[config.mk]
export PLATFORM = ihp-sg13g2
export DESIGN_NAME = audio_sample_filter
export DESIGN_NICKNAME = d
export VERILOG_FILES = /design/src/rtl/audio_pkg.sv /design/src/rtl/audio_sample_filter_strobe_sync.sv /design/src/rtl/audio_sample_filter.sv
export SDC_FILE = /design/constraint.sdc
export NUM_CORES = 1
export LEC_CHECK = 0
export ABC_AREA = 1
export ABC_CLOCK_PERIOD_IN_PS = 2000
export BUFFER_PORTS_ARGS = -buffer_cell sg13g2_buf_2
export CORE_MARGIN = 35
export CORE_UTILIZATION = 62
export CTS_BUF_LIST = sg13g2_buf_2
export DETAILED_ROUTE_END_ITERATION = 8
export GPL_TIMING_DRIVEN = 0
export PLACE_DENSITY = 0.88
export SKIP_CTS_REPAIR_TIMING = 1
export SYNTH_ARGS = -nofsm -noshare
export SYNTH_HDL_FRONTEND = slang
export SYNTH_SLANG_ARGS = --single-unit
export TNS_END_PERCENT = 10
[constraint.sdc]
create_clock -name CLK50 -period 2 [get_ports CLK50]
set_input_delay 0.1 -clock CLK50 [delete_from_list [all_inputs] [get_ports CLK50]]
set_output_delay 0.1 -clock CLK50 [all_outputs]
set_load 0.005 [all_outputs]
[src/rtl/audio_pkg.sv]
// Shared types and defaults for the audio sample filter and its helpers.
package audio_pkg;

  typedef enum logic [1:0] {
    IDLE    = 2'd0,
    CAPTURE = 2'd1,
    UPDATE  = 2'd2,
    EMIT    = 2'd3
  } filt_state_t;

  localparam int ADC_N_DEF = 10;
  localparam int ADC_MID   = 512;
  localparam int OUT_W_DEF = 16;

endpackage

[src/rtl/audio_sample_filter_strobe_sync.sv]
// Three-flop synchroniser with rising-edge detect for a slow-domain strobe level.
module strobe_sync (
  input  logic clk_i,
  input  logic reset_i,
  input  logic level_i,
  output logic pulse_o
);

  logic [2:0] sync_q;
  logic [2:0] sync_d;

  assign sync_d = {sync_q[1:0], level_i};

  // Reset to ones so a level already high at reset release is not seen as an edge.
  always_ff @(posedge clk_i) begin
    if (reset_i) begin
      sync_q <= 3'b111;
    end else begin
      sync_q <= sync_d;
    end
  end

  assign pulse_o = sync_q[1] & ~sync_q[2];

endmodule

[src/rtl/audio_sample_filter.sv]
// Re-centres ADC samples to signed and smooths them with a power-of-two moving average.
module audio_sample_filter
  import audio_pkg::*;
#(
  parameter int ADC_N    = ADC_N_DEF,
  parameter int AVG_LOG2 = 3,
  parameter int OUT_W    = OUT_W_DEF
) (
  input  logic                    CLK50,
  input  logic                    reset,
  input  logic [ADC_N-1:0]        adc_in,
  input  logic                    adc_valid,
  input  logic                    bypass,
  output logic signed [OUT_W-1:0] sample_out,
  output logic                    sample_valid,
  output logic                    overrun
);

  localparam int DEPTH = 1 << AVG_LOG2;
  localparam int SUM_W = ADC_N + AVG_LOG2;
  localparam int PAD   = OUT_W - ADC_N;

  filt_state_t               state_q, state_d;
  logic signed [ADC_N-1:0]   x_q, x_d;
  logic signed [ADC_N-1:0]   old_q, old_d;
  logic signed [ADC_N-1:0]   buf_q [DEPTH];
  logic [AVG_LOG2-1:0]       wr_ptr_q, wr_ptr_d;
  logic [AVG_LOG2:0]         fill_q, fill_d;
  logic signed [SUM_W-1:0]   sum_q, sum_d;
  logic signed [OUT_W-1:0]   sample_out_q, sample_out_d;
  logic                      sample_valid_q, sample_valid_d;
  logic                      overrun_q, overrun_d;
  logic                      buf_we_s;
  logic                      accept_s;
  logic signed [ADC_N-1:0]   avg_s;

  strobe_sync u_sync (
    .clk_i   (CLK50),
    .reset_i (reset),
    .level_i (adc_valid),
    .pulse_o (accept_s)
  );

  // Dropping the low AVG_LOG2 bits is the arithmetic shift; the mean always fits ADC_N bits.
  assign avg_s = sum_q[SUM_W-1:AVG_LOG2];

  // Next-state and datapath control for the capture/update/emit sequence.
  always_comb begin
    state_d        = state_q;
    x_d            = x_q;
    old_d          = old_q;
    wr_ptr_d       = wr_ptr_q;
    fill_d         = fill_q;
    sum_d          = sum_q;
    sample_out_d   = sample_out_q;
    sample_valid_d = 1'b0;
    buf_we_s       = 1'b0;

    if (accept_s && (state_q != IDLE)) begin
      overrun_d = 1'b1;
    end else begin
      overrun_d = overrun_q;
    end

    case (state_q)
      IDLE: begin
        if (accept_s) begin
          // Flipping the MSB subtracts the mid-scale offset.
          x_d     = {~adc_in[ADC_N-1], adc_in[ADC_N-2:0]};
          old_d   = buf_q[wr_ptr_q];
          state_d = CAPTURE;
        end else begin
          state_d = IDLE;
        end
      end
      CAPTURE: state_d = UPDATE;
      UPDATE: begin
        sum_d    = sum_q + {{AVG_LOG2{x_q[ADC_N-1]}}, x_q}
                         - {{AVG_LOG2{old_q[ADC_N-1]}}, old_q};
        wr_ptr_d = wr_ptr_q + {{(AVG_LOG2-1){1'b0}}, 1'b1};
        if (fill_q[AVG_LOG2]) begin
          fill_d = fill_q;
        end else begin
          fill_d = fill_q + {{AVG_LOG2{1'b0}}, 1'b1};
        end
        buf_we_s = 1'b1;
        state_d  = EMIT;
      end
      EMIT: begin
        if (bypass) begin
          sample_out_d = {x_q, {PAD{1'b0}}};
        end else begin
          sample_out_d = {avg_s, {PAD{1'b0}}};
        end
        sample_valid_d = bypass | fill_q[AVG_LOG2];
        state_d        = IDLE;
      end
      default: state_d = IDLE;
    endcase
  end

  // State and datapath registers.
  always_ff @(posedge CLK50) begin
    if (reset) begin
      state_q        <= IDLE;
      x_q            <= '0;
      old_q          <= '0;
      wr_ptr_q       <= '0;
      fill_q         <= '0;
      sum_q          <= '0;
      sample_out_q   <= '0;
      sample_valid_q <= 1'b0;
      overrun_q      <= 1'b0;
    end else begin
      state_q        <= state_d;
      x_q            <= x_d;
      old_q          <= old_d;
      wr_ptr_q       <= wr_ptr_d;
      fill_q         <= fill_d;
      sum_q          <= sum_d;
      sample_out_q   <= sample_out_d;
      sample_valid_q <= sample_valid_d;
      overrun_q      <= overrun_d;
    end
  end

  // Ring buffer of the last DEPTH centred samples.
  always_ff @(posedge CLK50) begin
    if (reset) begin
      for (int i = 0; i < DEPTH; i++) begin
        buf_q[i] <= '0;
      end
    end else if (buf_we_s) begin
      buf_q[wr_ptr_q] <= x_q;
    end else begin
      buf_q[wr_ptr_q] <= buf_q[wr_ptr_q];
    end
  end

  assign sample_out   = sample_out_q;
  assign sample_valid = sample_valid_q;
  assign overrun      = overrun_q;

endmodule

## Yosys cells after proc, flatten, opt, wreduce, memory -nomap -nowiden

Memory sizes are Yosys's and may differ from the RTL's. A register that Yosys moved wholly into a read port is not among the register bits.
Cells that the tools add are included.

- Output and inout port bits: 18
- Logic and storage cells: 52
- Memory bits (read-only): 0
- Register bits: 63
- Input port bits: 14
- Bits in latches: 0
- Memories kept: 1
- RAM bits: 80

Memory list:

| name | depth | bits a word | read ports | clocked after memory_dff | wr ports | RTL line | source |
|---|---|---|---|---|---|---|---|
| buf_q | 8 | 10 | 1 | 1 | 8 | audio_sample_filter.sv:26 | `logic signed [ADC_N-1:0] buf_q [DEPTH];` |

- Add/sub/neg operators: 4
- Bitwise logic cells: 7
- Divide/modulo/power cells: 0
- Mux-type cells: 19
- Multipliers: 0
- Reduce and logical (&&, ||, !) cells: 7
- Order comparisons: 0
- Shifts and indexed selects: 0
- Equal/unequal tests: 3

Operators by type and width:

| cell | number |
|---|---|
| $mux 10 | 2 |
| $mux 16 | 1 |
| $add 13x13->13 | 1 |
| $sub 13x13->13 | 1 |
| $mux 1 | 11 |
| $reduce_or 10->1 | 1 |
| $mux 3 | 3 |
| $pmux 2 s4 | 1 |
| $add 4x1->4 const B | 1 |
| $eq 2x2->1 const B | 2 |
| $mux 4 | 1 |
| $not 1->1 | 4 |
| $reduce_and 2->1 | 2 |
| $add 3x1->3 const B | 1 |
| $eq 2x1->1 const B | 1 |
| $logic_not 2->1 | 1 |
| $or 1x1->1 | 2 |
| $reduce_bool 2->1 | 1 |
| $reduce_or 2->1 | 1 |
| $and 1x1->1 | 1 |
| $logic_and 1x1->1 | 1 |

## Depth between registers and ports, before layout

Gate-level depths: netlist (run 1).

- Depth after elaboration: 8
- Depth in mapped cells: 22
- Depth with buffers taken out: 22

## Hierarchy

A second synthesis (run 1) with hierarchy kept.

- Cell total of the unflattened synthesis: 868
- Area total of the unflattened synthesis: 13018.2 sq um

Modules (own cells, without submodules):

| module | instances | seq. area each (sq um) | cells each | area each (sq um) |
|---|---|---|---|---|
| audio_sample_filter | 1 | 6711.5 | 856 | 12786.0 |
| strobe_sync | 1 | 147.0 | 12 | 232.2 |

## Worst setup path after synthesis (run 1)

No wires, ideal clock.

- Path kind: reg-to-reg
- Start: register x_q[1]
- End: register sum_q[11]
- Clock period less this slack: 1.671 ns
- Cell stages (with the launch flop): 20
- Path buffers: 0
- Arrival time: 1.549 ns
- Required time: 1.878 ns
- Setup slack: 0.329 ns
- Setup time: 0.122 ns
- Cells stage by stage: dfrbpq_1 -> xnor2_1 -> nand2_2 -> o21ai_1 -> xor2_1 -> o21ai_1 -> nand2_2 -> nand2_2 -> nand2_2 -> nand2_2 -> nand2_2 -> nand3_1 -> nand3_1 -> nand2_2 -> nand3_1 -> nand2_2 -> nand2_2 -> nor2_2 -> nor2_2 -> a21oi_2

- Longest elaborated chain between the ends: 2

RTL lines:

| element | RTL line | source |
|---|---|---|
| from (decl) | audio_sample_filter.sv:24 | `logic signed [ADC_N-1:0] x_q, x_d;` |
| from (signal assigned) | audio_sample_filter.sv:106 | `x_q <= '0;` |
| from (signal assigned) | audio_sample_filter.sv:116 | `x_q <= x_d;` |
| $add 13x13->13 | audio_sample_filter.sv:78 | `sum_d = sum_q + {{AVG_LOG2{x_q[ADC_N-1]}}, x_q}` |
| $sub 13x13->13 | audio_sample_filter.sv:79 | `- {{AVG_LOG2{old_q[ADC_N-1]}}, old_q};` |
| to (signal assigned) | audio_sample_filter.sv:120 | `sum_q <= sum_d;` |
| to (decl) | audio_sample_filter.sv:29 | `logic signed [SUM_W-1:0] sum_q, sum_d;` |

Every way passes these cells.
A chain may end at the register's enable or synchronous reset.

==> results of run 1 <==
[cell usage after synthesis]
library cell  count
a21oi_1          55
nand2b_1         36
inv_4             1
nand3b_1          1
tiehi             1
nor2_2            3
dfrbpq_1        140
nand2_2          15
nand2_1         142
nor2_1           43
xnor2_1          20
inv_2             1
buf_1            50
buf_8             1
nor3_1           15
a21oi_2           3
tielo             1
o21ai_1         204
a22oi_1           3
mux2_1            1
or2_1             1
nor2b_1           7
inv_1            81
nand3_1          28
xor2_1            7
a21o_1            2
[cell families after synthesis]
kind of cell / Yosys count / share of synthesized area [%]
compound gates: 267 / 19.0
xor+xnor: 27 / 3.03
buf+inv: 134 / 6.54
flops: 140 / 53.1
mux: 1 / 0.140
other cells: 2 / 0.112
simple gates: 291 / 18.1
[worst max-delay path: stages (launching register included)]
cell and delay, ps:
dfrbpq_1 170, buf_1 90, inv_1 110, buf_1 120, buf_1 180, a21oi_1 100
o21ai_1 70, o21ai_1 110, o21ai_1 190, nand2_1 80, o21ai_1 50, buf_1 280
nand2b_1 150, o21ai_1 50
[path summary, 6_finish.rpt]
kind,to,slack [ps],cells after the start
hold / removal,sum_q[0]$_SDFFE_PP0P_,70,4
setup / recovery,buf_q[3][9]$_SDFFCE_PN0P_,110,13
setup reg to reg,buf_q[3][9]$_SDFFCE_PN0P_,110,13
hold reg to reg,u_sync.sync_q[1]$_SDFF_PP1_,280,1
[final cells by class]
cell class | instances | area (um2)
plain buffers | 51 | 394
multi-input cells | 586 | 5210
flip-flops and latches | 140 | 6860
clock buffers | 49 | 445
inverters | 83 | 459
fillers | 942 | 4900
repair buffers | 83 | 753
clock inverters | 12 | 65.3
tie cells | 146 | 1060
[power by group through the flow]
stage               clock (mW)  sequential [mW]  combinational, mW
floorplan                    0             3.91              0.376
global placement             0             3.92              0.483
detailed placement           0             3.92              0.513
CTS                       1.21             3.86              0.516
global route              1.35             3.85              0.609
finish                    1.23             3.86              0.555
[registers in the layout, indices dropped and copies added (netlist names), named ones only]
signal,count
state_q,2
u_sync.sync_q,3
old_q,10
buf_q,80
fill_q,4
sample_valid,1
sum_q,13
overrun,1
wr_ptr_q,3
x_q,10
sample_out,10
[routing by layer]
metal   share of wire, %  global-route usage, %  wire (um)  vias up
Metal2                49                   18.7      13400     2974
Metal3                44                   12.8      12100      313
Metal4               7.2                  0.190       1980       14
Metal5              0.25                      0         68        -
Metal1                 -                      -          -     3350
[cell usage in the layout, fill, tap and decap left out, drive strengths merged, types with 6 or more instances in the layout]
| cell | count |
|---|---|
| a21oi | 58 |
| buf | 171 |
| dfrbpq | 140 |
| dlygate4sd3 | 12 |
| inv | 95 |
| nand2 | 157 |
| nand2b | 36 |
| nand3 | 28 |
| nor2 | 46 |
| nor2b | 7 |
| nor3 | 15 |
| o21ai | 204 |
| tiehi | 140 |
| tielo | 6 |
| xnor2 | 20 |
| xor2 | 7 |
[stage by stage]
step | total power, mW | hold slack, ps | area (um2)
after floorplan | 4.29 | 172 | 14000
after global placement | 4.40 | 250 | 14200
after detailed placement | 4.43 | 251 | 14500
after CTS | 5.58 | -192 | 15000
after global routing | 5.81 | 35.3 | 15200
final | 5.65 | 70.3 | 15200
==> results.yml, run 1 <==
run_status:
  status: "finished, violations left"
  violations: "fanout limit"
sta:
  max_freq_mhz: 530
  drv_fanout: 1
  fin_crit_sh_pct: 94.3
  slew_viol_final: 0
  skew_ps: 27.1
  min_period_ps: 1890
  finalSetupTns_ps: 0
  slew_headroom_pct: 88.5
  rsz0062_at_grt: "false"
  worstMarginPinSlew_ps: 289
  hold_viol: 0
  worst_slack_ps: 114
  setup_viol: 0
setup_path:
  worstPathArrival_ps: 2190
  end_kind: "register"
  cp.required_ps: 2310
  path_max_fanout: 8
  cp-start-kind: "register"
  critPathKind: "reg2reg"
floorplanning:
  row_count: 37
  die_h_um: 214
  fp.coreArea_um2: 20100
  die_x_um: 214
  start_util_pct: 64.2
  ios: 32
  taps: 0
  die_area_um2: 46000
drt:
  wl_per_cell_um: 23.9
  postRouteAntennaNets: 0
  viasPerCell: 5.78
  drt-initial-drc-count: 401
  routed_wl_um: 27500
  dr.pass1.iters: 5
  vias: 6651
  drc: 0
power_and_ir_drop:
  power_density_nw_per_um2: 370
  power_switching_mw: 1.14
  power_leakage_nw: 372
  swShare_pct: 20.1
  pwr-share-comb_pct: 9.8
  p_int_mw: 4.51
  clockPowerShare_pct: 21.9
  p_seq_share_pct: 68.3
  ir_drop_uv: 7130
synth:
  synth.ff_latch_count: 140
  ys_warn_count: 1
  synth_top_cell_area_share_pct: 53.1
  syn_avg_cell_area_um2: 15.0
  yosysTopAreaCell: "dfrbpq_1"
  synth_cell_types: 26
  syn-instance-count: 862
  netlist_area_um2: 12900
  ys_seq_area_share_pct: 53.1
  synth_area_leaders: "dfrbpq_1, o21ai_1, nand2_1, a21oi_1, inv_1"
grt:
  grtUsageTotal_pct: 7.76
  grt_pass1_wl_um: 41200
  grt_max_degree: 17
  grt_pass1_vias: 6427
  grt-ovfl-total: 0
  grt_antenna_before_repair: 0
placement:
  pre_cts_ws_ps: 120
  post-dp-hpwl_um: 20000
  place_congestion: 0.488
  place_inst: 1076
  io_buffers: 23
worst_hold_path:
  min-delay-start: "reset"
  min_path_type: "in2reg"
cts:
  h-tree-depth: 5
  cts_tree: "done"
  cts.clk_slew.worst_paths_ps: 70
  cts_made_buffers: 49
  ctsLongestPathBuffers: 3
  cts-root-buf: "buf_2"
  clock-sinks: 140
  clkLatencyLatePin_ps: 430
cells_and_area:
  final_nets: 1154
  drive_above_1_share_pct: 8.96
  final_cells: 1150
  syn_to_final_growth_pct: 18.0
  diodes: 0
  final_util_pct: 75.7
run:
  drv_cap: 0
Power figures use the tool's default switching activity.
==> inputs of run 2 (changes only) <==
CTS_CLUSTER_DIAMETER = 100   (was not set)
PLACE_DENSITY = 0.84   (was 0.88)
==> run 2 against run 1 <==
Compared with the run above: the flow still finishes with violations (fanout limit); cell area up 0.14%; sequential share of layout area decreased by 0.064 points; clock skew is 6.9 ps higher; via count shrank 2.1%; critical path depth is 6 higher; setup slack got worse by 33 ps; die area is the same; power about the same; utilization rose by 0.11 points; combinational power hardly changed; non-clock buffer count grew 3; sequential power about the same; critical path type unchanged; largest cell class unchanged; largest power group unchanged.
==> results.yml, run 2 (same netlist as run 1, synthesis figures left out) <==
worst_hold_path:
  min_path_type: "in2reg"
  holdPathEnd: "sum_q[0]$_SDFFE_PP0P_"
  min-delay-start: "reset"
  worstHoldPathCells: 4
drt:
  routed_wl_um: 27000
  vias: 6513
  viasPerCell: 5.65
  postRouteAntennaNets: 0
  drc: 0
  dr.pass1.iters: 5
  wl_per_cell_um: 23.4
  drt-initial-drc-count: 471
run:
  drv_cap: 0
setup_path:
  end_kind: "register"
  path_max_fanout: 5
  reg2reg_from: "x_q[1]$_SDFFE_PP0P_"
  cp.required_ps: 2300
  worst-r2r-setup-slack_ps: 80
  path_depth: 19
  slowest_stage: "dfrbpq_2"
  cpLargestDelayFamily: "simple AND/OR/NAND/NOR gates"
  reg2reg_depth: 19
  cp-start-kind: "register"
  worstPathArrival_ps: 2220
  crit_buf_inv: 0
  path_cells: "xnor2_1 -> nand2_2 -> o21ai_1 -> xor2_1 -> o21ai_1 -> nand2_2 -> nand2_2 -> nand2_2 -> nand2_2 -> nand2_2 -> nand3_1 -> nand3_1 -> nand2_2 -> nand2_2 -> nand2_2 -> nand2_2 -> nand3_1 -> nand2_2 -> a21oi_2"
  path_common_cell: "nand2_2"
  r2r_end: "sum_q[12]$_SDFFE_PP0P_"
  critPathKind: "reg2reg"
  slowest_delay_ps: 250
cells_and_area:
  fillers: 909
  final_cells: 1153
  layout_commonest_cell: "o21ai_1"
  regArea_um2: 6860
  final_cell_mix: "o21ai_1, nand2_1, tiehi"
  largest_reg_flops: 80
  final_nets: 1157
  largest-register: "buf_q"
  syn_to_final_growth_pct: 18.1
  reg_top3: "buf_q x80, sum_q x13"
  multi_input_area_um2: 5210
  drive_above_1_share_pct: 8.85
  diodes: 0
floorplanning:
  die_x_um: 214
  die_area_um2: 46000
  ios: 32
  row_count: 37
  start_util_pct: 64.2
  taps: 0
  die_h_um: 214
  fp.coreArea_um2: 20100
placement:
  io_buffers: 23
  place_congestion: 0.474
  pre_cts_ws_ps: 64.9
  place_inst: 1076
  post-dp-hpwl_um: 20100
cts:
  cts_made_buffers: 49
  cts.clk_slew.worst_paths_ps: 70
  ctsLongestPathBuffers: 3
  clkLatencyLatePin_ps: 450
  cts_tree: "done"
  clock-sinks: 140
  cts-root-buf: "buf_2"
  h-tree-depth: 5
power_and_ir_drop:
  power_mw: 5.64
  power_leakage_nw: 375
  power_density_nw_per_um2: 370
  ir_drop_uv: 8600
grt:
  grt_max_degree: 17
  grt_pass1_vias: 6344
  grtUsageTotal_pct: 7.68
  grt_pass1_wl_um: 41000
  grt-ovfl-total: 0
  grt_antenna_before_repair: 0
sta:
  slew_viol_final: 0
  hold_viol: 0
  drv_fanout: 1
  max_freq_mhz: 521
  fin_crit_sh_pct: 95.9
  setup_viol: 0
  skew_ps: 34.0
  worstMarginPinSlew_ps: 286
  min_period_ps: 1920
  rsz0062_at_grt: "true"
  worst_slack_ps: 81.3
  slew_headroom_pct: 88.6
  finalSetupTns_ps: 0
run_status:
  status: "finished, violations left"
  violations: "fanout limit"
## run 2: changes by cell type in the layout (fill, tap and decap cells not counted)
| cell | change |
|---|---|
| nand2_1 | -1 |
| buf_1 | +5 |
| nand2_2 | +1 |
| buf_2 | -2 |
## run 2: worst max-delay path by stage
stage / startpoint / end / slack [ps]
finish: x_q[1]$_SDFFE_PP0P_ / sum_q[12]$_SDFFE_PP0P_ / 80
global route: x_q[1]$_SDFFE_PP0P_ / sum_q[11]$_SDFFE_PP0P_ / -50
CTS: x_q[1]$_SDFFE_PP0P_ / sum_q[11]$_SDFFE_PP0P_ / 40
detailed placement: x_q[1]$_SDFFE_PP0P_ / sum_q[11]$_SDFFE_PP0P_ / 60
global placement: x_q[1]$_SDFFE_PP0P_ / sum_q[11]$_SDFFE_PP0P_ / 140
floorplan: x_q[1]$_SDFFE_PP0P_ / sum_q[11]$_SDFFE_PP0P_ / 330
## run 2: through the flow
step | util, % | hold WS, ps | instance area [um2]
2_1_floorplan | - | 172 | 14000
3_3_place_gp | 70.4 | 251 | 14200
3_5_place_dp | 72.1 | 264 | 14500
4_1_cts | 74.6 | -182 | 15000
5_1_grt | 75.8 | 58.5 | 15300
6_report | 75.8 | 70.7 | 15300
## run 2: power by group
group          switching (mW)  total [mW]  internal, mW
Combinational           0.373       0.557         0.184
Sequential             0.0271        3.86          3.83
Clock                   0.727        1.23         0.500
## run 2: layer usage
layer   global-route usage, %  routed length (um)  vias to the layer above
Metal5                      0                  60                        -
Metal4                      0                1440                       11
Metal3                   12.5               11900                      289
Metal2                   18.8               13600                     2868
Metal1                      -                   -                     3345
## run 2: worst reg2reg max path, stage by stage, from the launching register on
cell      delay [ps]
dfrbpq_2         250
xnor2_1          120
nand2_2           70
o21ai_1           70
xor2_1           200
o21ai_1          150
nand2_2           50
nand2_2           70
nand2_2           40
nand2_2           90
nand2_2           50
nand3_1           90
nand3_1          100
nand2_2           80
nand2_2           40
nand2_2           70
nand2_2           50
nand3_1          110
nand2_2           60
a21oi_2           50
## run 2: cell type report
| class | instances | share of cell area [%] |
|---|---|---|
| Buffer | 51 | 2.56 |
| Clock inverter | 12 | 0.428 |
| Clock buffer | 49 | 2.91 |
| Timing Repair Buffer | 86 | 5.08 |
| Multi-Input combinational cell | 586 | 34.1 |
| Sequential cell | 140 | 45.0 |
| Inverter | 83 | 3.01 |
| Tie cell | 146 | 6.94 |
==> inputs of run 3 (changes only) <==
ABC_AREA = 0   (was 1)
CORE_UTILIZATION = 63   (was 62)
PLACE_DENSITY = 0.85   (was 0.84)
==> run 3 against run 2 <==
Compared with the run above: fmax is 19% lower; combinational power shrank 5.7%; clock power about the same; cell area increased by 13%; clock skew fell by 7.9 ps; power down 1.2%; setup slack worse by 450 ps; largest cell class unchanged; global-route usage rose by 0.51 points; utilization is 1.2 points higher; flip-flop and latch count is the same; the run ends with fanout limit, setup timing unresolved; highest routed layer unchanged.
==> results.yml, run 3 <==
synth:
  synth_area_leaders: "dfrbpq_1, nand2_1, o21ai_1, mux4_1, nand2b_1"
  netlist_area_um2: 14500
  synth_top_cell_area_share_pct: 47.2
  ys_warn_count: 1
  syn-instance-count: 919
  ys_seq_area_share_pct: 47.2
  synth.ff_latch_count: 140
  synth_flop_cell: "dfrbpq_1"
  synth_cell_types: 37
  syn_avg_cell_area_um2: 15.8
  synth_commonest_cells: "dfrbpq_1, nand2_1, o21ai_1, nand2b_1, buf_1"
  synth.most_common_cell: "dfrbpq_1"
  yosysTopAreaCell: "dfrbpq_1"
sta:
  rsz0062_at_grt: "true"
  hold_viol: 0
  slew_viol_final: 0
  setup_viol: 6
  finalSetupTns_ps: -1800
  worst_slack_ps: -369
  drv_fanout: 1
  fin_crit_sh_pct: 118
  skew_ps: 26.1
  min_period_ps: 2370
  slew_headroom_pct: 85.9
  worstMarginPinSlew_ps: 354
  max_freq_mhz: 422
setup_path:
  cp-start-kind: "register"
  crit_buf_inv: 5
  path_max_fanout: 6
  path_cells: "buf_8 -> xor2_1 -> buf_1 -> nor3_1 -> a21oi_1 -> and3_2 -> nor3_1 -> a22oi_1 -> nand3_1 -> buf_8 -> a221oi_1 -> buf_4 -> buf_1 -> o21ai_1 -> xnor2_1 -> or3_1 -> a21oi_1"
  cpLargestDelayFamily: "simple AND/OR/NAND/NOR gates"
  cp.required_ps: 2290
  slowest_stage: "dfrbpq_1"
  worstPathArrival_ps: 2660
  slowest_delay_ps: 210
  critPathKind: "reg2reg"
  end_kind: "register"
drt:
  drt-initial-drc-count: 529
  highest_layer: "Metal5"
  wl_metal3_um: 12700
  postRouteAntennaNets: 0
  routed_wl_um: 31500
  wl_metal4_um: 2030
  vias: 7361
  dr.pass1.iters: 5
  metal2_length_um: 16800
  drc: 0
  wl_per_cell_um: 25.2
  viasPerCell: 5.89
cells_and_area:
  final_cell_mix: "buf_1, tiehi, dfrbpq_1"
  syn_to_final_growth_pct: 18.4
  layout_commonest_cell: "buf_1"
  drive_above_1_share_pct: 8.73
  final_util_pct: 77.0
  reg_top3: "buf_q x80, sum_q x13"
  largest_reg_flops: 80
  largest-register: "buf_q"
  diodes: 0
  final_nets: 1253
floorplanning:
  taps: 0
  row_count: 39
  die_area_um2: 49200
  fp.coreArea_um2: 22400
  die_h_um: 222
  die_x_um: 222
  ios: 32
  start_util_pct: 65.0
grt:
  grtUsageTotal_pct: 8.19
  grt-ovfl-total: 0
  grt_pass1_wl_um: 46500
  grt_max_degree: 17
  grt_antenna_before_repair: 0
  grt_pass1_vias: 6778
power_and_ir_drop:
  pwr-share-comb_pct: 9.4
  power_leakage_nw: 407
  power_switching_mw: 1.05
  swShare_pct: 18.8
  power_density_nw_per_um2: 324
  p_int_mw: 4.52
  p_seq_share_pct: 68.3
  clockPowerShare_pct: 22.3
  ir_drop_uv: 8350
placement:
  place_congestion: 0.499
  io_buffers: 25
  post-dp-hpwl_um: 23100
cts:
  clock-sinks: 140
  ctsLongestPathBuffers: 3
  h-tree-depth: 5
  cts_tree: "done"
  cts.clk_slew.worst_paths_ps: 70
  clkLatencyLatePin_ps: 440
  cts_made_buffers: 49
  cts-root-buf: "buf_2"
run:
  drv_cap: 0
run_status:
  violations: "fanout limit, setup timing"
  status: "finished, violations left"
worst_hold_path:
  min_path_type: "in2reg"
run 3: changes by cell type in the layout (fill, tap and decap cells not counted), sizes merged, moves of 24 or more:
| cell | previous run | this run |
|---|---|---|
| nand2 | 157 | 133 |
| buf | 174 | 255 |
| nand2b | 36 | 83 |
| inv | 95 | 43 |
| nor2 | 46 | 78 |
| o21ai | 204 | 104 |
run 3: area by class of cell:
type,instances,area [um2]
buffer,93,804
inverter,31,169
sequential,140,6860
clock inverter,12,65.3
multi-input combinational,652,6720
clock buffer,49,445
timing repair buffer,126,1090
fill,975,5150
tie,146,1060
run 3: power groups by stage:
stage	logic [mW]	clock network [mW]	registers, mW
final	0.525	1.24	3.80
after global routing	0.569	1.37	3.80
after detailed placement	0.462	0	3.87
after CTS	0.464	1.23	3.80
after floorplan	0.354	0	3.86
after global placement	0.433	0	3.87
run 3: metrics by stage:
| stage | setup WS, ps | cells | instance area, um2 | power [mW] | hold WS [ps] |
|---|---|---|---|---|---|
| 6_report | -369 | 1249 | 17200 | 5.57 | 55.9 |
| 5_1_grt | -482 | 1249 | 17200 | 5.74 | 16.5 |
| 4_1_cts | -501 | 1205 | 16700 | 5.50 | -195 |
| 3_5_place_dp | -482 | 1144 | 16200 | 4.33 | 274 |
| 3_3_place_gp | -441 | 1088 | 15800 | 4.30 | 272 |
| 2_1_floorplan | -165 | 1063 | 15600 | 4.22 | 205 |
run 3: worst reg2reg max path, delay by kind of cell, from the launching register on:
family	cells	stage delay (ps)
compound gates	5	580
simple gates	5	580
xor+xnor	2	310
buf+inv	5	540
flops	1	210
run 3: path summary, 6_finish.rpt:
| kind | from | to | slack [ps] | cells after the start |
|---|---|---|---|---|
| worst max-delay path | x_q[3]$_SDFFE_PP0P_ | sum_q[12]$_SDFFE_PP0P_ | -370 | 17 |
| worst min-delay path | reset | sample_out[12]$_SDFFE_PP0P_ | 60 | 6 |
| worst max register to register | x_q[3]$_SDFFE_PP0P_ | sum_q[12]$_SDFFE_PP0P_ | -370 | 17 |
| worst min register to register | u_sync.sync_q[0]$_SDFF_PP1_ | u_sync.sync_q[1]$_SDFF_PP1_ | 280 | 1 |
run 3: cells by family (layout without fill, tap and decap cells):
| kind of cell | count (synthesis) | after routing | synth area share (%) |
|---|---|---|---|
| mux | 40 | 40 | 7.74 |
| buf+inv | 125 | 311 | 6.63 |
| flops | 140 | 140 | 47.2 |
| other cells | 2 | 146 | 0.0999 |
| simple gates | 383 | 383 | 21.8 |
| compound gates | 187 | 187 | 12.3 |
| xor+xnor | 42 | 42 | 4.19 |
run 3: layer usage:
metal   vias up  track usage [%]
Metal1     3687                -
Metal2     3360             21.5
Metal3      310             12.0
Metal4        4            0.310
Metal5        -                0
